Note: the PDK is modified. The flow below ran on ASAP7 with modified .lib files, in which the cells' delays, pin capacitances and power were randomly rescaled. The results are therefore not those of the original ASAP7. The other PDK files (.lef, .gds, wire RC) are unchanged.

File: src/rtl/ps2_mouse_rx.sv
// rtl/ps2_mouse_rx.sv - receive-only PS/2 mouse front end producing the mouseInfo word
//
// Purpose: deserialises 11-bit device-to-host PS/2 frames, assembles 3-byte
// stream-mode packets and publishes each one atomically as
// {seq, status, dx, dy}. Framing, parity, sync and timeout errors drop the
// byte or partial packet and realign on the next status byte.
//
// Ports:
//   clk        in   1   system clock (single domain)
//   rst        in   1   asynchronous active-low reset
//   ps2_clk    in   1   raw PS/2 clock pin (asynchronous)
//   ps2_data   in   1   raw PS/2 data pin (asynchronous)
//   mouseInfo  out  32  {seq, status, dx, dy} of the last good packet
//   pkt_valid  out  1   one-cycle pulse coincident with a mouseInfo update
//   frame_err  out  1   one-cycle pulse on any discarded byte or packet
//   err_cnt    out  8   saturating count of frame_err pulses
module ps2_mouse_rx #(
  parameter int FILTER_LEN  = 4,
  parameter int TIMEOUT_CYC = 5000
) (
  input  logic        clk,
  input  logic        rst,
  input  logic        ps2_clk,
  input  logic        ps2_data,
  output logic [31:0] mouseInfo,
  output logic        pkt_valid,
  output logic        frame_err,
  output logic [7:0]  err_cnt
);

  localparam int FW = (FILTER_LEN > 1) ? $clog2(FILTER_LEN) : 1;
  localparam int TW = (TIMEOUT_CYC > 1) ? $clog2(TIMEOUT_CYC) : 1;

  typedef enum logic [1:0] {
    S_IDLE   = 2'd0,
    S_DATA   = 2'd1,
    S_PARITY = 2'd2,
    S_STOP   = 2'd3
  } state_t;

  // Synchronisers, preset to the idle-high line level.
  logic r_clk_s1, r_clk_s2, r_dat_s1, r_dat_s2;

  // Clock stability filter.
  logic [FW-1:0] r_flt_cnt;
  logic          r_clk_flt;
  logic          r_clk_flt_d;
  logic          w_strobe;

  // Frame FSM and shifter.
  state_t      r_state, w_state_nxt;
  logic [2:0]  r_bit_cnt;
  logic [7:0]  r_shift;
  logic        r_par;
  logic        w_byte_ok;
  logic        w_byte_bad;

  // Timeout.
  logic [TW-1:0] r_to_cnt;
  logic          w_busy;
  logic          w_timeout;

  // Packet assembly.
  logic [1:0]  r_idx;
  logic [7:0]  r_status;
  logic [7:0]  r_dx;
  logic [31:0] r_info;
  logic        r_pkt_valid;
  logic        r_frame_err;
  logic [7:0]  r_err_cnt;
  logic        w_lead_bad;
  logic        w_pkt_done;
  logic        w_err;

  always_ff @(posedge clk or negedge rst) begin
    if (!rst) begin
      r_clk_s1 <= 1'b1;
      r_clk_s2 <= 1'b1;
      r_dat_s1 <= 1'b1;
      r_dat_s2 <= 1'b1;
    end else begin
      r_clk_s1 <= ps2_clk;
      r_clk_s2 <= r_clk_s1;
      r_dat_s1 <= ps2_data;
      r_dat_s2 <= r_dat_s1;
    end
  end

  // The filtered clock follows the synchronised clock only after it has
  // disagreed for FILTER_LEN consecutive cycles; shorter glitches reset the run.
  always_ff @(posedge clk or negedge rst) begin
    if (!rst) begin
      r_flt_cnt   <= '0;
      r_clk_flt   <= 1'b1;
      r_clk_flt_d <= 1'b1;
    end else begin
      r_clk_flt_d <= r_clk_flt;
      if (r_clk_s2 != r_clk_flt) begin
        if (r_flt_cnt == FW'(FILTER_LEN - 1)) begin
          r_clk_flt <= r_clk_s2;
          r_flt_cnt <= '0;
        end else begin
          r_flt_cnt <= r_flt_cnt + FW'(1);
        end
      end else begin
        r_flt_cnt <= '0;
      end
    end
  end

  assign w_strobe = r_clk_flt_d & ~r_clk_flt;

  // Timeout is only armed mid-frame or mid-packet; a strobe in the same
  // cycle takes priority and restarts the count.
  assign w_busy    = (r_state != S_IDLE) || (r_idx != 2'd0);
  assign w_timeout = !w_strobe && w_busy && (r_to_cnt == TW'(TIMEOUT_CYC - 1));

  always_ff @(posedge clk or negedge rst) begin
    if (!rst) begin
      r_to_cnt <= '0;
    end else if (w_strobe || !w_busy || w_timeout) begin
      r_to_cnt <= '0;
    end else begin
      r_to_cnt <= r_to_cnt + TW'(1);
    end
  end

  always_ff @(posedge clk or negedge rst) begin
    if (!rst) begin
      r_state <= S_IDLE;
    end else begin
      r_state <= w_state_nxt;
    end
  end

  always_comb begin
    w_state_nxt = r_state;
    w_byte_ok   = 1'b0;
    w_byte_bad  = 1'b0;
    if (w_strobe) begin
      case (r_state)
        S_IDLE:   if (!r_dat_s2) w_state_nxt = S_DATA;
        S_DATA:   if (r_bit_cnt == 3'd7) w_state_nxt = S_PARITY;
        S_PARITY: w_state_nxt = S_STOP;
        S_STOP: begin
          w_state_nxt = S_IDLE;
          // Odd parity over data + parity bit, and a high stop bit.
          if (r_dat_s2 && (^{r_par, r_shift})) begin
            w_byte_ok = 1'b1;
          end else begin
            w_byte_bad = 1'b1;
          end
        end
        default:  w_state_nxt = S_IDLE;
      endcase
    end else if (w_timeout) begin
      w_state_nxt = S_IDLE;
    end
  end

  always_ff @(posedge clk or negedge rst) begin
    if (!rst) begin
      r_bit_cnt <= 3'd0;
      r_shift   <= 8'd0;
      r_par     <= 1'b0;
    end else if (w_strobe) begin
      case (r_state)
        S_IDLE: r_bit_cnt <= 3'd0;
        S_DATA: begin
          r_shift   <= {r_dat_s2, r_shift[7:1]};
          r_bit_cnt <= r_bit_cnt + 3'd1;
        end
        S_PARITY: r_par <= r_dat_s2;
        default: ;
      endcase
    end
  end

  // A status byte must carry the always-one bit 3; anything else at index 0
  // is treated as misalignment and discarded.
  assign w_lead_bad = w_byte_ok && (r_idx == 2'd0) && !r_shift[3];
  assign w_pkt_done = w_byte_ok && (r_idx == 2'd2);
  assign w_err      = w_byte_bad || w_lead_bad || w_timeout;

  always_ff @(posedge clk or negedge rst) begin
    if (!rst) begin
      r_idx       <= 2'd0;
      r_status    <= 8'd0;
      r_dx        <= 8'd0;
      r_info      <= 32'd0;
      r_pkt_valid <= 1'b0;
      r_frame_err <= 1'b0;
      r_err_cnt   <= 8'd0;
    end else begin
      r_pkt_valid <= w_pkt_done;
      r_frame_err <= w_err;
      if (w_err && (r_err_cnt != 8'hFF)) begin
        r_err_cnt <= r_err_cnt + 8'd1;
      end
      if (w_err) begin
        r_idx <= 2'd0;
      end else if (w_byte_ok) begin
        case (r_idx)
          2'd0: begin
            r_status <= r_shift;
            r_idx    <= 2'd1;
          end
          2'd1: begin
            r_dx  <= r_shift;
            r_idx <= 2'd2;
          end
          default: begin
            // dy comes straight from the shifter so the word updates in one step.
            r_info <= {r_info[31:24] + 8'd1, r_status, r_dx, r_shift};
            r_idx  <= 2'd0;
          end
        endcase
      end
    end
  end

  assign mouseInfo = r_info;
  assign pkt_valid = r_pkt_valid;
  assign frame_err = r_frame_err;
  assign err_cnt   = r_err_cnt;

endmodule
File: config.mk
export PLATFORM = asap7
export DESIGN_NAME = ps2_mouse_rx
export DESIGN_NICKNAME = d
export VERILOG_FILES = /design/src/rtl/ps2_mouse_rx.sv
export SDC_FILE = /design/constraint.sdc
export NUM_CORES = 1
export LEC_CHECK = 0
export BC_NLDM_LIB_FILES = /design/modified/asap7sc7p5t_AO_RVT_FF_nldm_211120.lib /design/modified/asap7sc7p5t_INVBUF_RVT_FF_nldm_220122.lib /design/modified/asap7sc7p5t_OA_RVT_FF_nldm_211120.lib /design/modified/asap7sc7p5t_SIMPLE_RVT_FF_nldm_211120.lib /design/modified/asap7sc7p5t_SEQ_RVT_FF_nldm_220123.lib
export BUFFER_PORTS_ARGS = -buffer_cell BUFx2_ASAP7_75t_R
export CORE_UTILIZATION = 60
export CORNER = BC
export DETAILED_ROUTE_END_ITERATION = 6
export PLACE_DENSITY = 0.8
export SYNTH_ARGS = -nofsm -noshare
export SYNTH_HDL_FRONTEND = slang
export SYNTH_SLANG_ARGS = --single-unit
File: constraint.sdc
# times in ps, capacitances in fF
create_clock -name clk -period 435 [get_ports clk]
set_input_delay 87 -clock clk [delete_from_list [all_inputs] [get_ports clk]]
set_output_delay 87 -clock clk [all_outputs]
set_load 0.5 [all_outputs]
File: asap7_excerpts/config.mk
# Some lines of asap7/config.mk
# The design's config.mk overrides what is set with ?=.
export DONT_USE_CELLS          = *x1p*_ASAP7* *xp*_ASAP7*
export DONT_USE_CELLS          += SDF* ICG*
export MIN_ROUTING_LAYER       ?= M2
export MIN_CLK_ROUTING_LAYER   ?= M4
export MAX_ROUTING_LAYER       ?= M7
File: asap7_excerpts/tech.lef
# Some lines of asap7/lef/asap7_tech_1x_201209.lef
LAYER M2
  TYPE ROUTING ;
  DIRECTION HORIZONTAL ;
  WIDTH 0.018 ;
  PITCH 0.045 0.036 ;
END M2
LAYER M3
  TYPE ROUTING ;
  DIRECTION VERTICAL ;
  PITCH 0.036 ;
  WIDTH 0.018 ;
END M3
LAYER M4
  TYPE ROUTING ;
  DIRECTION HORIZONTAL ;
  PITCH 0.048 ;
  WIDTH 0.024 ;
END M4
LAYER M5
  TYPE ROUTING ;
  DIRECTION VERTICAL ;
  PITCH 0.048 ;
  WIDTH 0.024 ;
END M5
LAYER M6
  TYPE ROUTING ;
  DIRECTION HORIZONTAL ;
  PITCH 0.064 ;
  WIDTH 0.032 ;
END M6
LAYER M7
  TYPE ROUTING ;
  DIRECTION VERTICAL ;
  PITCH 0.064 ;
  WIDTH 0.032 ;
  TYPE ROUTING ;
  DIRECTION VERTICAL ;
END M7
# Some lines of asap7/lef/asap7sc7p5t_28_R_1x_220121a.lef
SITE asap7sc7p5t
  CLASS CORE ;
  SIZE 0.054 BY 0.270 ;
END asap7sc7p5t
File: asap7_excerpts/setRC.tcl
# Some lines of asap7/setRC.tcl
# kohm/um and fF/um, for estimates until the routed wires are extracted.
set_layer_rc -layer M2 -resistance 4.62311E-02 -capacitance 1.84542E-01
set_layer_rc -layer M3 -resistance 3.63251E-02 -capacitance 1.53955E-01
set_layer_rc -layer M4 -resistance 2.03083E-02 -capacitance 1.89434E-01
set_layer_rc -layer M5 -resistance 1.93005E-02 -capacitance 1.71593E-01
set_layer_rc -layer M6 -resistance 1.18619E-02 -capacitance 1.76146E-01
set_layer_rc -layer M7 -resistance 1.25311E-02 -capacitance 1.47030E-01
set_wire_rc -signal -resistance 3.23151E-02 -capacitance 1.73323E-01
set_wire_rc -clock -resistance 5.13971E-02 -capacitance 1.44549E-01
File: asap7_excerpts/modified/cells.lib
/* modified .lib: these are not the original PDK's values */
/* Excerpt of the modified library that the flow read. Cells: for some kinds of gate, the type with
   the most instances after synthesis of run 1. Some cells of the worst setup path after synthesis
   of run 1 are included. Delay tables are given for some arcs of that path, cut to the rows and
   columns near its slews and loads. Of an arc's conditions, only those that set its delay on the
   path are kept. Further tables are examples, with their first few index points only. All files
   have the units and conditions of the first. Other cells, attributes and tables are omitted. */
/* /design/modified/asap7sc7p5t_AO_RVT_FF_nldm_211120.lib (modified) */
library (asap7sc7p5t_AO_RVT_FF_nldm_211120) {
  delay_model : table_lookup;
  capacitive_load_unit (1,ff);
  leakage_power_unit : "1pW";
  time_unit : "1ps";
  voltage_unit : "1V";
  nom_voltage : 0.77;
  lu_table_template (delay_template_7x7_x1) {
    variable_1 : input_net_transition;
    variable_2 : total_output_net_capacitance;
  }
  power_lut_template (power_template_7x7_x1) {
    variable_1 : input_transition_time;
    variable_2 : total_output_net_capacitance;
  }
  cell (AO21x2_ASAP7_75t_R) {
    area : 0.10206;
    pin (Y) {
      direction : output;
      function : "(A1 * A2) + (B)";
      timing () {
        related_pin : "B";
        timing_sense : positive_unate;
        timing_type : combinational;
        when : "(!A1 * A2)";
        cell_fall (delay_template_7x7_x1) {
          index_1 ("10, 20, 40");
          index_2 ("1.44, 2.88, 5.76");
          values ( \
            "32.2402, 36.402, 43.2921", \
            "35.9967, 40.1298, 47.0047", \
            "42.312, 46.6055, 53.5597" \
          );
        }
      }
    }
    pin (A1) {
      direction : input;
      capacitance : 0.501904;
      rise_capacitance : 0.501904;
      fall_capacitance : 0.496455;
    }
    pin (A2) {
      direction : input;
      capacitance : 0.514802;
      rise_capacitance : 0.51474;
      fall_capacitance : 0.514802;
    }
    pin (B) {
      direction : input;
      capacitance : 0.515007;
      rise_capacitance : 0.509179;
      fall_capacitance : 0.515007;
    }
  }
  cell (AOI21x1_ASAP7_75t_R) {
    area : 0.11664;
    leakage_power () {
      value : 50.0914;
    }
    pin (Y) {
      direction : output;
      function : "(!A1 * !B) + (!A2 * !B)";
      internal_power () {
        related_pin : "B";
        when : "(!A1 * !A2)";
        rise_power (power_template_7x7_x1) {
          index_1 ("5, 10");
          index_2 ("0.36, 0.72, 1.44");
          values ( \
            "0.230608, 0.234003, 0.237532", \
            "0.226727, 0.228611, 0.231934" \
          );
        }
      }
    }
    pin (A1) {
      direction : input;
      capacitance : 1.00423;
      rise_capacitance : 0.990857;
      fall_capacitance : 1.00423;
    }
    pin (A2) {
      direction : input;
      capacitance : 0.882714;
      rise_capacitance : 0.88196;
      fall_capacitance : 0.882714;
    }
    pin (B) {
      direction : input;
      capacitance : 1.00571;
      rise_capacitance : 1.00571;
      fall_capacitance : 1.0037;
    }
  }
}
/* /design/modified/asap7sc7p5t_INVBUF_RVT_FF_nldm_220122.lib (modified) */
library (asap7sc7p5t_INVBUF_RVT_FF_nldm_211120) {
  lu_table_template (delay_template_7x7_x1) {
    variable_1 : input_net_transition;
    variable_2 : total_output_net_capacitance;
  }
  cell (BUFx2_ASAP7_75t_R) {
    area : 0.0729;
    leakage_power () {
      value : 73.062;
    }
    pin (Y) {
      direction : output;
      function : "A";
      timing () {
        related_pin : "A";
        timing_sense : positive_unate;
        timing_type : combinational;
        cell_rise (delay_template_7x7_x1) {
          index_1 ("5, 10, 20");
          index_2 ("1.44, 2.88");
          values ( \
            "13.603, 16.0545", \
            "15.2375, 17.6828", \
            "18.1342, 20.5642" \
          );
        }
      }
    }
    pin (A) {
      direction : input;
      capacitance : 0.455863;
      rise_capacitance : 0.455863;
      fall_capacitance : 0.455598;
    }
  }
  cell (INVx1_ASAP7_75t_R) {
    area : 0.04374;
    leakage_power () {
      value : 26.093;
    }
    pin (Y) {
      direction : output;
      function : "!A";
    }
    pin (A) {
      direction : input;
      capacitance : 0.50595;
      rise_capacitance : 0.505922;
      fall_capacitance : 0.50595;
    }
  }
  cell (INVx6_ASAP7_75t_R) {
    area : 0.11664;
    pin (Y) {
      direction : output;
      function : "!A";
      timing () {
        related_pin : "A";
        timing_sense : negative_unate;
        timing_type : combinational;
        cell_rise (delay_template_7x7_x1) {
          index_1 ("10, 20, 40");
          index_2 ("5.76, 11.52, 23.04");
          values ( \
            "12.6393, 17.3644, 26.4885", \
            "16.4854, 22.7327, 32.4088", \
            "21.8249, 30.1731, 42.7472" \
          );
        }
      }
    }
    pin (A) {
      direction : input;
      capacitance : 2.86123;
      rise_capacitance : 2.86123;
      fall_capacitance : 2.85955;
    }
  }
}
/* /design/modified/asap7sc7p5t_OA_RVT_FF_nldm_211120.lib (modified) */
library (asap7sc7p5t_OA_RVT_FF_nldm_211120) {
  lu_table_template (delay_template_7x7_x1) {
    variable_1 : input_net_transition;
    variable_2 : total_output_net_capacitance;
  }
  cell (OA21x2_ASAP7_75t_R) {
    area : 0.10206;
    leakage_power () {
      value : 55.6447;
    }
    pin (Y) {
      direction : output;
      function : "(A1 * B) + (A2 * B)";
      timing () {
        related_pin : "A1";
        timing_sense : positive_unate;
        timing_type : combinational;
        cell_rise (delay_template_7x7_x1) {
          index_1 ("5, 10, 20");
          index_2 ("1.44, 2.88, 5.76");
          values ( \
            "14.9911, 17.4166, 21.5714", \
            "16.3919, 18.818, 22.9695", \
            "19.0775, 21.4786, 25.6217" \
          );
        }
      }
    }
    pin (A1) {
      direction : input;
      capacitance : 0.507053;
      rise_capacitance : 0.500298;
      fall_capacitance : 0.507053;
    }
    pin (A2) {
      direction : input;
      capacitance : 0.531762;
      rise_capacitance : 0.531762;
      fall_capacitance : 0.531705;
    }
    pin (B) {
      direction : input;
      capacitance : 0.521783;
      rise_capacitance : 0.521783;
      fall_capacitance : 0.515987;
    }
  }
}
/* /design/modified/asap7sc7p5t_SIMPLE_RVT_FF_nldm_211120.lib (modified) */
library (asap7sc7p5t_SIMPLE_RVT_FF_nldm_250407) {
  lu_table_template (delay_template_7x7) {
    variable_1 : input_net_transition;
    variable_2 : total_output_net_capacitance;
  }
  power_lut_template (power_template_7x7) {
    variable_1 : input_transition_time;
    variable_2 : total_output_net_capacitance;
  }
  cell (AND2x2_ASAP7_75t_R) {
    area : 0.08748;
    cell_leakage_power : 61.231;
    leakage_power () {
      value : 61.231;
    }
    pin (Y) {
      direction : output;
      function : "(A * B)";
    }
    pin (A) {
      direction : input;
      capacitance : 0.475043;
      rise_capacitance : 0.475043;
      fall_capacitance : 0.465558;
    }
    pin (B) {
      direction : input;
      capacitance : 0.484689;
      rise_capacitance : 0.483957;
      fall_capacitance : 0.484689;
    }
  }
  cell (AND4x2_ASAP7_75t_R) {
    area : 0.11664;
    pin (Y) {
      direction : output;
      function : "(A * B * C * D)";
      timing () {
        related_pin : "C";
        timing_sense : positive_unate;
        timing_type : combinational;
        cell_fall (delay_template_7x7) {
          index_1 ("10, 20, 40");
          index_2 ("1.44, 2.88");
          values ( \
            "24.2103, 27.6811", \
            "29.4145, 32.8834", \
            "37.0943, 40.7568" \
          );
        }
      }
    }
    pin (A) {
      direction : input;
      capacitance : 0.551752;
      rise_capacitance : 0.550845;
      fall_capacitance : 0.551752;
    }
    pin (B) {
      direction : input;
      capacitance : 0.515459;
      rise_capacitance : 0.515459;
      fall_capacitance : 0.506281;
    }
    pin (C) {
      direction : input;
      capacitance : 0.513548;
      rise_capacitance : 0.513548;
      fall_capacitance : 0.504073;
    }
    pin (D) {
      direction : input;
      capacitance : 0.528442;
      rise_capacitance : 0.528442;
      fall_capacitance : 0.518172;
    }
  }
  cell (NAND2x1_ASAP7_75t_R) {
    area : 0.08748;
    cell_leakage_power : 64.9903;
    leakage_power () {
      value : 64.9903;
    }
    pin (Y) {
      direction : output;
      function : "(!A) + (!B)";
      internal_power () {
        related_pin : "B";
        rise_power (power_template_7x7) {
          index_1 ("5, 10");
          index_2 ("0.72, 1.44");
          values ( \
            "0.214963, 0.235024", \
            "0.196059, 0.213464" \
          );
        }
      }
    }
    pin (A) {
      direction : input;
      capacitance : 1.0574;
      rise_capacitance : 1.0574;
      fall_capacitance : 1.0244;
    }
    pin (B) {
      direction : input;
      capacitance : 1.05894;
      rise_capacitance : 1.05736;
      fall_capacitance : 1.05894;
    }
  }
  cell (NAND3x2_ASAP7_75t_R) {
    area : 0.2916;
    pin (Y) {
      direction : output;
      function : "(!A) + (!B) + (!C)";
      timing () {
        related_pin : "C";
        timing_sense : negative_unate;
        timing_type : combinational;
        cell_rise (delay_template_7x7) {
          index_1 ("20, 40");
          index_2 ("1.44, 2.88");
          values ( \
            "26.927, 30.5358", \
            "36.1077, 40.6825" \
          );
        }
      }
    }
    pin (A) {
      direction : input;
      capacitance : 2.83328;
      rise_capacitance : 2.82334;
      fall_capacitance : 2.83328;
    }
    pin (B) {
      direction : input;
      capacitance : 2.76452;
      rise_capacitance : 2.76452;
      fall_capacitance : 2.67655;
    }
    pin (C) {
      direction : input;
      capacitance : 2.56495;
      rise_capacitance : 2.56495;
      fall_capacitance : 2.46963;
    }
  }
  cell (NOR2x1_ASAP7_75t_R) {
    area : 0.08748;
    cell_leakage_power : 42.2031;
    leakage_power () {
      value : 42.2031;
    }
    pin (Y) {
      direction : output;
      function : "(!A * !B)";
      timing () {
        related_pin : "A";
        timing_sense : negative_unate;
        timing_type : combinational;
        cell_rise (delay_template_7x7) {
          index_1 ("5, 10, 20");
          index_2 ("0.72, 1.44");
          values ( \
            "9.12969, 11.6715", \
            "10.7696, 13.3926", \
            "12.8823, 16.0096" \
          );
        }
      }
    }
    pin (A) {
      direction : input;
      capacitance : 1.05676;
      rise_capacitance : 1.02117;
      fall_capacitance : 1.05676;
    }
    pin (B) {
      direction : input;
      capacitance : 1.07106;
      rise_capacitance : 1.07106;
      fall_capacitance : 1.06916;
    }
  }
  cell (OR3x1_ASAP7_75t_R) {
    area : 0.08748;
    cell_leakage_power : 38.5876;
    leakage_power () {
      value : 38.5876;
    }
    pin (Y) {
      direction : output;
      function : "(A) + (B) + (C)";
    }
    pin (A) {
      direction : input;
      capacitance : 0.575252;
      rise_capacitance : 0.575252;
      fall_capacitance : 0.574171;
    }
    pin (B) {
      direction : input;
      capacitance : 0.539605;
      rise_capacitance : 0.529285;
      fall_capacitance : 0.539605;
    }
    pin (C) {
      direction : input;
      capacitance : 0.568716;
      rise_capacitance : 0.557183;
      fall_capacitance : 0.568716;
    }
  }
  cell (OR4x2_ASAP7_75t_R) {
    area : 0.11664;
    pin (Y) {
      direction : output;
      function : "(A) + (B) + (C) + (D)";
      timing () {
        related_pin : "A";
        timing_sense : positive_unate;
        timing_type : combinational;
        cell_fall (delay_template_7x7) {
          index_1 ("5, 10, 20");
          index_2 ("2.88, 5.76, 11.52");
          values ( \
            "35.2493, 41.1777, 50.8644", \
            "36.413, 42.3385, 52.0477", \
            "39.3493, 45.2794, 54.9792" \
          );
        }
      }
    }
    pin (A) {
      direction : input;
      capacitance : 0.578119;
      rise_capacitance : 0.578119;
      fall_capacitance : 0.577108;
    }
    pin (B) {
      direction : input;
      capacitance : 0.540294;
      rise_capacitance : 0.53;
      fall_capacitance : 0.540294;
    }
    pin (C) {
      direction : input;
      capacitance : 0.538281;
      rise_capacitance : 0.527549;
      fall_capacitance : 0.538281;
    }
    pin (D) {
      direction : input;
      capacitance : 0.554149;
      rise_capacitance : 0.542091;
      fall_capacitance : 0.554149;
    }
  }
  cell (TIEHIx1_ASAP7_75t_R) {
    area : 0.04374;
    cell_leakage_power : 0.743768;
    leakage_power () {
      value : 0.743768;
    }
    pin (H) {
      direction : output;
      function : "1";
    }
  }
  cell (XNOR2x1_ASAP7_75t_R) {
    area : 0.17496;
    pin (Y) {
      direction : output;
      function : "(A * B) + (!A * !B)";
      timing () {
        related_pin : "B";
        timing_sense : positive_unate;
        timing_type : combinational;
        when : "A";
        cell_rise (delay_template_7x7) {
          index_1 ("10, 20, 40, 80");
          index_2 ("0.72, 1.44");
          values ( \
            "21.499, 23.5316", \
            "23.927, 25.9812", \
            "27.5228, 29.6162", \
            "32.7143, 34.867" \
          );
        }
      }
    }
    pin (A) {
      direction : input;
      capacitance : 1.39541;
      rise_capacitance : 1.35836;
      fall_capacitance : 1.39541;
    }
    pin (B) {
      direction : input;
      capacitance : 1.41037;
      rise_capacitance : 1.39851;
      fall_capacitance : 1.41037;
    }
  }
  cell (XNOR2x2_ASAP7_75t_R) {
    area : 0.16038;
    cell_leakage_power : 143.559;
    leakage_power () {
      value : 143.559;
    }
    pin (Y) {
      direction : output;
      function : "(A * B) + (!A * !B)";
    }
    pin (A) {
      direction : input;
      capacitance : 0.898259;
      rise_capacitance : 0.892939;
      fall_capacitance : 0.898259;
    }
    pin (B) {
      direction : input;
      capacitance : 0.841902;
      rise_capacitance : 0.841902;
      fall_capacitance : 0.76212;
    }
  }
}
/* /design/modified/asap7sc7p5t_SEQ_RVT_FF_nldm_220123.lib (modified) */
library (asap7sc7p5t_SEQ_RVT_FF_nldm_220123) {
  lu_table_template (delay_template_7x7) {
    variable_1 : input_net_transition;
    variable_2 : total_output_net_capacitance;
  }
  power_lut_template (passive_power_template_7x1) {
    variable_1 : input_transition_time;
  }
  cell (DFFASRHQNx1_ASAP7_75t_R) {
    area : 0.37908;
    leakage_power () {
      value : 188.764;
    }
    pin (QN) {
      direction : output;
      function : "IQN";
      timing () {
        related_pin : "CLK";
        timing_sense : non_unate;
        timing_type : rising_edge;
        cell_fall (delay_template_7x7) {
          index_1 ("5, 10");
          index_2 ("2.88, 5.76");
          values ( \
            "45.3539, 54.6982", \
            "46.8457, 56.1872" \
          );
        }
      }
    }
    pin (CLK) {
      direction : input;
      capacitance : 0.52831;
      rise_capacitance : 0.52831;
      fall_capacitance : 0.528106;
      internal_power () {
        when : "(!D * !RESETN * !SETN * !QN)";
        rise_power (passive_power_template_7x1) {
          index_1 ("5, 10, 20");
          values ( \
            "0.270945, 0.267025, 0.263227" \
          );
        }
      }
    }
    pin (D) {
      direction : input;
      capacitance : 0.6546;
      rise_capacitance : 0.6546;
      fall_capacitance : 0.651537;
    }
    pin (RESETN) {
      direction : input;
      capacitance : 0.843054;
      rise_capacitance : 0.843054;
      fall_capacitance : 0.840318;
    }
    pin (SETN) {
      direction : input;
      capacitance : 1.22268;
      rise_capacitance : 1.22022;
      fall_capacitance : 1.22268;
    }
    ff (IQN,IQNN) {
      clear : "!SETN";
      clocked_on : "CLK";
      next_state : "!D";
      preset : "!RESETN";
    }
  }
}
The following results are with the modified .lib, not the original.
# After elaboration in Yosys (flattened, before gate mapping)
# Cells that the tools add are included.
# totals
elab_cells	90
output_inout_bits	42
ff_bits	95
inputBits	4
# op_classes
n_mux	18
n_eq_ne	12
add_sub_neg	5
bitwise	4
reduce_logical	32
# ops
cell	count
8-bit by 1-bit adder with 8-bit output (second input constant)	2
2-bit 2-to-1 mux	8
13-bit by 1-bit adder with 13-bit output (second input constant)	1
13-bit == test (second input constant)	1
13-bit 2-to-1 mux	1
3-bit AND reduction	4
2-bit nonzero test	5
9-bit XOR reduction	1
2-bit == test (second input constant)	4
8-bit inequality test (second input constant)	1
2-bit one-hot mux with 4 select lines	1
2-bit AND reduction	4
1-bit logical AND	7
1-bit 2-to-1 mux	6
3-bit inequality test (second input constant)	2
3-bit one-hot mux with 2 select lines	1
1-bit logical OR	5
2-bit by 1-bit == test with 1-bit output (second input constant)	2
2-bit logical NOT	2
2-bit one-hot mux with 2 select lines	1
3-bit by 1-bit adder with 3-bit output (second input constant)	1
3-bit == test (second input constant)	1
1-bit logical NOT	3
1-bit NOT	3
other kinds (4)	4

# Longest topological paths before layout
# Gate-level depths: netlist of run 1.
# depth
depth_word	11
mapped_depth	9
mapped_depth_nobuf	8

# Least setup slack after synthesis of run 1
# No wires, ideal clock.
# synth_path
path_type	register -> register
start	reg r_idx[0]
end	reg r_err_cnt[2] (netlist: err_cnt[2])
synth_period_minus_slack_ps	329.4
setup_ps	15.3
t_arrival_ps	314.1
stages_incl_launch_ff	9
slack_ps	105.6
path_cell_list	DFFASRHQNx1 -> AND4x2 -> AO21x2 -> OR4x2 -> NAND3x2 -> NAND3x2 -> INVx6 -> AND4x1 -> XNOR2x1
# synth_via
elab_chain_cells	6
# synth_lines
element	line_no	rtl
start, declared	64	logic [1:0] r_idx;
start signal, assigned	187	r_idx <= 2'd0;
start signal, assigned	201	r_idx <= 2'd0;
start signal, assigned	206	r_idx <= 2'd1;
2-bit logical NOT / 2-bit nonzero test (equally long branches)	181, 115	
1-bit logical AND / 1-bit logical OR (equally long branches)	181, 115	
1-bit logical AND, on equally long branches	181, 116	
1-bit logical OR / 1-bit logical AND (equally long branches)	183, 116	
1-bit logical OR (*)	183	assign w_err = w_byte_bad || w_lead_bad || w_timeout;
net w_err	73	logic w_err;
1-bit logical AND (*)	197	if (w_err && (r_err_cnt != 8'hFF)) begin
end signal, assigned	198	r_err_cnt <= r_err_cnt + 8'd1;
end, declared	70	logic [7:0] r_err_cnt;
# Mark *: on every way through the listed nets, which the timed path passes. The rest lies on a longest branch.
# A chain may end at the register's enable or synchronous reset.

# Final worst setup path of run 1
# layout_path
start	reg r_shift[5]
end	reg r_info[21] (netlist: mouseInfo[21])
# layout_via
elab_chain_cells	11
# layout_lines
element	line_no	rtl
start, declared	53	logic [7:0] r_shift;
start signal, assigned	170	r_shift <= {r_dat_s2, r_shift[7:1]};
9-bit XOR reduction (*)	148	if (r_dat_s2 && (^{r_par, r_shift})) begin
1-bit logical AND (*)	148	
1-bit 2-to-1 mux	148	
1-bit 2-to-1 mux	141	case (r_state)
1-bit 2-to-1 mux	140	if (w_strobe) begin
1-bit logical AND (2 in series)	181	assign w_lead_bad = w_byte_ok && (r_idx == 2'd0) && !r_shift[3];
1-bit logical OR (2 in series)	183	
1-bit NOT (no line)	n/a	
3-bit AND reduction (no line) (*)	n/a	
end signal, assigned	214	r_info <= {r_info[31:24] + 8'd1, r_status, r_dx, r_shift};
end, declared	67	logic [31:0] r_info;
# Every way passes the cells marked *; elsewhere a longest branch is shown, timed or not.

# Use of the excerpt's cells after synthesis of run 1
# synth_cell_usage
cell_type	count	total_area_um2
DFFASRHQNx1	95	36.013
INVx1	53	2.318
NAND2x1	39	3.412
AND2x2	33	2.887
OA21x2	30	3.062
AOI21x1	27	3.149
OR3x1	17	1.487
BUFx2	17	1.239
XNOR2x2	14	2.245
NOR2x1	13	1.137
XNOR2x1	4	0.700
NAND3x2	3	0.875
AND4x2	1	0.117
INVx6	1	0.117
OR4x2	1	0.117
AO21x2	1	0.102
TIEHIx1	1	0.044
other types (18)	66	6.911
all cells	416	65.931

# Slew, load and delay along the worst setup path after synthesis of run 1
# No wires, ideal clock.
# synth_launch
path_type	register -> register
launch_clock_arrival_ps	0.0
# synth_arcs
cell_type	arc	edge_in_out	input_transition_ps	fanout	load_fF	cell_delay_ps	out_arrival_ps
DFFASRHQNx1	CLK to QN	rise to fall	0.0	6	3.48	45.8	45.8
AND4x2	C to Y	fall to fall	28.8	2	1.58	33.2	79.0
AO21x2	B to Y	fall to fall	12.2	3	2.69	36.7	115.7
OR4x2	A to Y	fall to fall	19.2	4	7.49	48.0	163.6
NAND3x2	C to Y	fall to rise	31.1	1	2.82	36.0	199.6
NAND3x2	A to Y	rise to fall	39.2	5	4.99	26.9	226.6
INVx6	A to Y	fall to rise	38.9	7	4.71	20.0	246.6
AND4x1	C to Y	rise to rise	23.9	1	1.40	43.1	289.7
XNOR2x1	B to Y	rise to rise	23.7	1	0.65	24.4	314.1
# synth_path_end
t_arrival_ps	314.1
t_required_ps	419.7
slack_ps	105.6

The following results are with the modified .lib, not the original.
==> flow_metrics.tcl, run 1 <==
set metrics [dict create \
    postCtsHoldBufs 0 \
    cts_root_buffer "BUFx2" \
    crit_type "flop to flop" \
    drtPass1Iterations 3 \
    place_ws_ps 75.9 \
    hold_violations 0 \
    core_um2 107 \
    cts_buffer_depth 2 \
    clkTransAtPathRegs_ps 35 \
    yosys_warnings 1 \
    ys_top_cells_by_area "DFFASRHQNx1 (55%), NAND2x1 (5.2%), AOI21x1 (4.8%)" \
    critPathBufInv 1 \
    utilization_pct 71.0 \
    grt_start_max_net_pins 60 \
    drc 0 \
    maxCapViolCount 0 \
    post_dp_cell_area_um2 74.6 \
    path_cells "XNOR2x1 > XNOR2x2 > XOR2x2 > XNOR2x2 > NOR3x2 > BUFx6f > NAND2x1 > OA21x2" \
    fin_area_um2 75.9 \
    worstPathMaxFanout 41 \
    pin_count 46 \
    cts.htree.levels 3 \
    synth_cell_type_count 35 \
    fin_tns_setup_ps 0 \
    hpwl_um 728 \
    cts_buffers 9 \
    powerDensity_nw_per_um2 12200 \
    viasPerCell 6.23 \
    die_y_um 12.5 \
    yosysTopAreaCell "DFFASRHQNx1" \
    die_area_um2 156 \
    crit_family "XOR/XNOR gates" \
    worstPathArrival_ps 409 \
    port_buffers 45 \
    area_growth_pct 15.1 \
    critPathRequiredTime_ps 473 \
    max_freq_ghz 2.70 \
    row_count 38 \
    leakage_nw 29.2 \
    yosysSeqAreaShare_pct 54.6 \
    finalWirelength_um 991 \
    critPathSlowestCell "DFFASRHQNx1" \
    grtUsageTotal_pct 8.37 \
    worst_pin_slew_ps 152 \
    globalRouteOverflowTotal 0 \
    crit_top_cell "XNOR2x2" \
    final_nets 554 \
    postSynthCellCount 416 \
    first_global_vias 3766 \
    wl_per_cell_um 1.57 \
    syn_area_per_cell_um2 0.158 \
    fin_crit_sh_pct 85.3 \
    cp-end-kind "flop" \
    netlist_area_um2 65.9 \
    via_count 3924 \
    slew_viol_final 0 \
    die_w_um 12.5 \
    initial_utilization_pct 61.7 \
    yosysTopAreaCellShare_pct 54.6 \
    setup_viol 0 \
    diodes 0 \
    holdCritPathClass "input port to flop" \
    status "complete, no violations" \
    whs_ps 32.4 \
    peakVddDrop_v 0.00586 \
    place.gp.congestion 0.529 \
    route.antenna.remaining_nets 0 \
    clock-sinks 95 \
    slew-limit-headroom_pct 52.6 \
    clk_latency_ps 51 \
    critPathLaunchType "flop" \
    clock_skew_ps 5.45 \
    finalCriticalPeriod_ps 371 \
    cts_tree "built" \
    post_cts.repair.setup_buffers 0 \
    grt_pass1_wl_um 1680 \
    drt_iter0_drc 94 \
    fin_ws_ps 64.1 \
    synth-seq-cells 95 \
    cts_resized 0 \
    drive_gt1_share_pct 31.2 \
    rsz0062_at_grt "false" \
    r2r_slack_ps 64 \
    slowest_delay_ps 61 \
]
-- where the power goes --
part / internal (mW) / leakage, nW / switching [mW] / total, mW
Combinational: 0.194 / 18.6 / 0.206 / 0.401
Sequential: 0.270 / 9.84 / 0.0823 / 0.352
Clock: 0.0637 / 0.771 / 0.107 / 0.171
Total: 0.528 / 29.2 / 0.396 / 0.924
-- layout by cell type, fill, tap and decap left out, types with 2 or more instances in the layout --
cell type    count
BUFx2           54
OR3x1           17
AND4x1           2
NOR2x1          13
INVx3            3
TIEHIx1         95
NAND2x1         39
OA21x2          30
NAND3x2          3
XNOR2x2         14
OR2x2           13
AOI21x1         27
OA211x2          3
OR4x1           10
DFFASRHQNx1     95
XOR2x2           5
INVx6            2
AND3x1          13
XNOR2x1          4
INVx1           53
AO21x1           4
AND2x2          33
OAI21x1          6
BUFx6f           2
-- cell usage after synthesis, drive strengths merged --
cell type	count
DFFASRHQN	95
INV	55
NAND2	40
AND2	33
OA21	30
AOI21	27
BUF	18
OR3	18
XNOR2	18
AND3	14
OR2	14
NOR2	13
OR4	11
OAI21	6
AO21	5
XOR2	5
AND4	3
NAND3	3
OA211	3
AO32	1
NOR3	1
OAI22	1
OR5	1
TIEHI	1
-- cell families (layout without fill, tap and decap cells) --
family	Yosys count	count (layout)	share of synthesized area [%]
compound gates	73	73	12.1
xor+xnor	23	23	5.68
buf+inv	73	117	5.88
flops	95	95	54.6
other cells	1	95	0.0663
simple gates	151	151	21.6
-- per-stage QoR --
step	cells	total power, mW
2_1_floorplan	510	0.720
3_3_place_gp	615	0.752
3_5_place_dp	615	0.760
4_1_cts	630	0.928
5_1_grt	630	0.960
6_report	630	0.924
-- final timing paths --
path / end / cells past startpoint / from
setup / recovery: mouseInfo[21] / 8 / r_shift[5]
hold / removal: r_dat_s1 / 1 / ps2_data
setup reg to reg: mouseInfo[21] / 8 / r_shift[5]
hold reg to reg: r_clk_s2 / 1 / r_clk_s1
max in group asynchronous: r_to_cnt[0] / 2 / rst
min in group asynchronous: mouseInfo[24] / 1 / rst
-- area by class of cell --
type	instances	area [µm²]
Sequential cell	95	36.0
Fill cell	544	31.0
Multi-Input combinational cell	247	26.1
Tie cell	95	4.16
Timing Repair Buffer	47	3.57
Inverter	55	2.49
Tap cell	76	2.22
Clock buffer	11	0.977
Clock inverter	4	0.335
-- routing by layer --
| metal | share of wire [%] | wire length [µm] | track usage (%) | vias to the layer above |
|---|---|---|---|---|
| M7 | 0 | 0 | 0 | - |
| M6 | 0 | 0 | 0 | 0 |
| M5 | 3.0 | 30 | 2.92 | 0 |
| M4 | 8.7 | 86 | 2.17 | 35 |
| M3 | 52 | 514 | 17.6 | 198 |
| M2 | 36 | 360 | 18.5 | 2206 |
| M1 | - | - | - | 1485 |
-- registers in the layout, summed over array words and instances, names as in the netlist, 2 cells and up --
register / count
r_dx: 8
r_bit_cnt: 3
r_shift: 8
r_idx: 2
mouseInfo: 32
r_flt_cnt: 2
r_state: 2
err_cnt: 8
r_to_cnt: 13
r_status: 8
Note: power is estimated with default switching activity, not from simulation.
==> run 2: changes to the inputs <==
--- a/config.mk
+++ b/config.mk
@@ -7,7 +7,9 @@
 export LEC_CHECK = 0
 export BC_NLDM_LIB_FILES = /design/modified/asap7sc7p5t_AO_RVT_FF_nldm_211120.lib /design/modified/asap7sc7p5t_INVBUF_RVT_FF_nldm_220122.lib /design/modified/asap7sc7p5t_OA_RVT_FF_nldm_211120.lib /design/modified/asap7sc7p5t_SIMPLE_RVT_FF_nldm_211120.lib /design/modified/asap7sc7p5t_SEQ_RVT_FF_nldm_220123.lib
 export BUFFER_PORTS_ARGS = -buffer_cell BUFx2_ASAP7_75t_R
-export CORE_UTILIZATION = 60
+export CELL_PAD_IN_SITES_DETAIL_PLACEMENT = 1
+export CELL_PAD_IN_SITES_GLOBAL_PLACEMENT = 2
+export CORE_UTILIZATION = 42
 export CORNER = BC
 export DETAILED_ROUTE_END_ITERATION = 6
 export PLACE_DENSITY = 0.8
The following results are with the modified .lib, not the original.
==> run 2 against run 1 <==
Effect of this change:
- combinational power up 1%
- maximum frequency up 1.4%
- worst setup slack better by 5.0 ps
- highest routed layer unchanged
- first-iteration DRC count up 8.5%
- register-to-register slack better by 5 ps
- count of clock-buffer cells in the layout up 3
==> flow_metrics.tcl, run 2 (synthesis gave the netlist of run 1 again) <==
set metrics [dict create \
    status "complete, no violations" \
    hold_violations 0 \
    slowest_delay_ps 61 \
    critPathLaunchType "flop" \
    first_global_vias 3877 \
    peakVddDrop_v 0.00481 \
    cts_tree "built" \
    hpwl_um 838 \
    critPathSlowestCell "DFFASRHQNx1" \
    final_nets 556 \
    route.antenna.remaining_nets 0 \
    path_cells "XNOR2x1 > XNOR2x2 > XOR2x2 > XNOR2x2 > NOR3x2 > BUFx3 > NAND2x1 > OA21x2" \
    wl_per_cell_um 1.72 \
    grt_pass1_wl_um 1890 \
    crit_start "r_shift[5]" \
    place_ws_ps 74.6 \
    leakage_nw 30.5 \
    worstPathArrival_ps 405 \
    drtPass1Iterations 3 \
    powerDensity_nw_per_um2 13800 \
    drc 0 \
    holdCritPathClass "input port to flop" \
    hold_path_depth 1 \
    max_freq_ghz 2.73 \
    cts_root_buffer "BUFx4" \
    maxCapViolCount 0 \
    die_y_um 14.5 \
    clkTransAtPathRegs_ps 23 \
    finalWirelength_um 1120 \
    r2r_slack_ps 69 \
    globalRouteOverflowTotal 0 \
    slew-limit-headroom_pct 65.5 \
    die_w_um 14.5 \
    setup_viol 0 \
    fin_ws_ps 69.1 \
    finalCriticalPeriod_ps 366 \
    worstPathMaxFanout 39 \
    cp-end-kind "flop" \
    final_cell_mix "DFFASRHQNx1 (95), TIEHIx1 (95), INVx1 (53)" \
    clock-sinks 95 \
    cts.htree.levels 3 \
    core_um2 155 \
    worst_pin_slew_ps 110 \
    worst_r2r_endpoint "mouseInfo[20]" \
    fin_crit_sh_pct 84.1 \
    viasPerCell 5.98 \
    crit_type "flop to flop" \
    cts_buffer_depth 2 \
    via_count 3879 \
    place.gp.congestion 0.533 \
    cts_buffers 9 \
    grt_start_max_net_pins 40 \
    crit_top_cell "XNOR2x2" \
    grtUsageTotal_pct 6.98 \
    rsz0062_at_grt "false" \
    fin_tns_setup_ps 0 \
    post_cts.repair.setup_buffers 0 \
    slew_viol_final 0 \
    pin_count 46 \
    diodes 0 \
    drt_iter0_drc 102 \
    clk_latency_ps 52 \
    area_growth_pct 18.1 \
    critPathRequiredTime_ps 474 \
    die_area_um2 211 \
    drive_gt1_share_pct 31.6 \
    endpoint "mouseInfo[20]" \
    clock_skew_ps 3.99 \
    reg2reg_from "r_shift[5]" \
    largest_register_ffs 32 \
    initial_utilization_pct 42.6 \
    port_buffers 45 \
    cts_resized 0 \
    postCtsHoldBufs 0 \
    rr_worst_depth 8 \
    row_count 46 \
]
-- run 2: how the worst min path moves through the flow --
stage	startpoint	to	slack, ps
2_1_floorplan	r_clk_s1	r_clk_s2	34
3_3_place_gp	r_dat_s1	r_dat_s2	34
3_5_place_dp	r_dat_s1	r_dat_s2	35
4_1_cts	ps2_data	r_dat_s1	32
5_1_grt	ps2_clk	r_clk_s1	30
6_report	ps2_clk	r_clk_s1	34
-- run 2: metal layers --
layer  vias up  routed length, µm  GRT usage, %
M7           -                  0             0
M6           0                  0             0
M5           0                 31          2.45
M4          34                 53          1.69
M3         119                587          14.8
M2        2236                444          15.0
M1        1490                  -             -
-- run 2: layout make-up --
type | instances | area (µm²)
Multi-Input combinational cell | 247 | 26.1
Sequential cell | 95 | 36.0
Tie cell | 95 | 4.16
Tap cell | 92 | 2.68
Timing Repair Buffer | 49 | 3.63
Clock inverter | 2 | 0.233
Clock buffer | 14 | 2.55
Fill cell | 984 | 77.0
Inverter | 55 | 2.49
-- run 2: power by group --
group | internal, mW | switching, mW | leakage (nW)
combinational | 0.195 | 0.212 | 18.6
clock | 0.196 | 0.116 | 2.13
sequential | 0.270 | 0.0830 | 9.84
total | 0.660 | 0.411 | 30.5
-- run 2: worst max-delay path, delay by kind of cell, from the launching register on --
family | cells | cell delay (ps)
flops | 1 | 61
xor+xnor | 4 | 167
buf+inv | 1 | 42
compound gates | 1 | 18
simple gates | 2 | 52
-- run 2: stage by stage --
step | hold WS [ps] | area (µm²) | instances | total power, mW | util (%)
after global routing | 29.9 | 77.9 | 649 | 1.11 | 50.3
after detailed placement | 35.0 | 75.1 | 633 | 0.768 | 48.5
after CTS | 31.8 | 77.9 | 649 | 1.08 | 50.3
after global placement | 34.4 | 75.1 | 633 | 0.760 | 48.5
final | 34.0 | 77.9 | 649 | 1.07 | 50.3
after floorplan | 33.8 | 70.0 | 510 | 0.720 | -
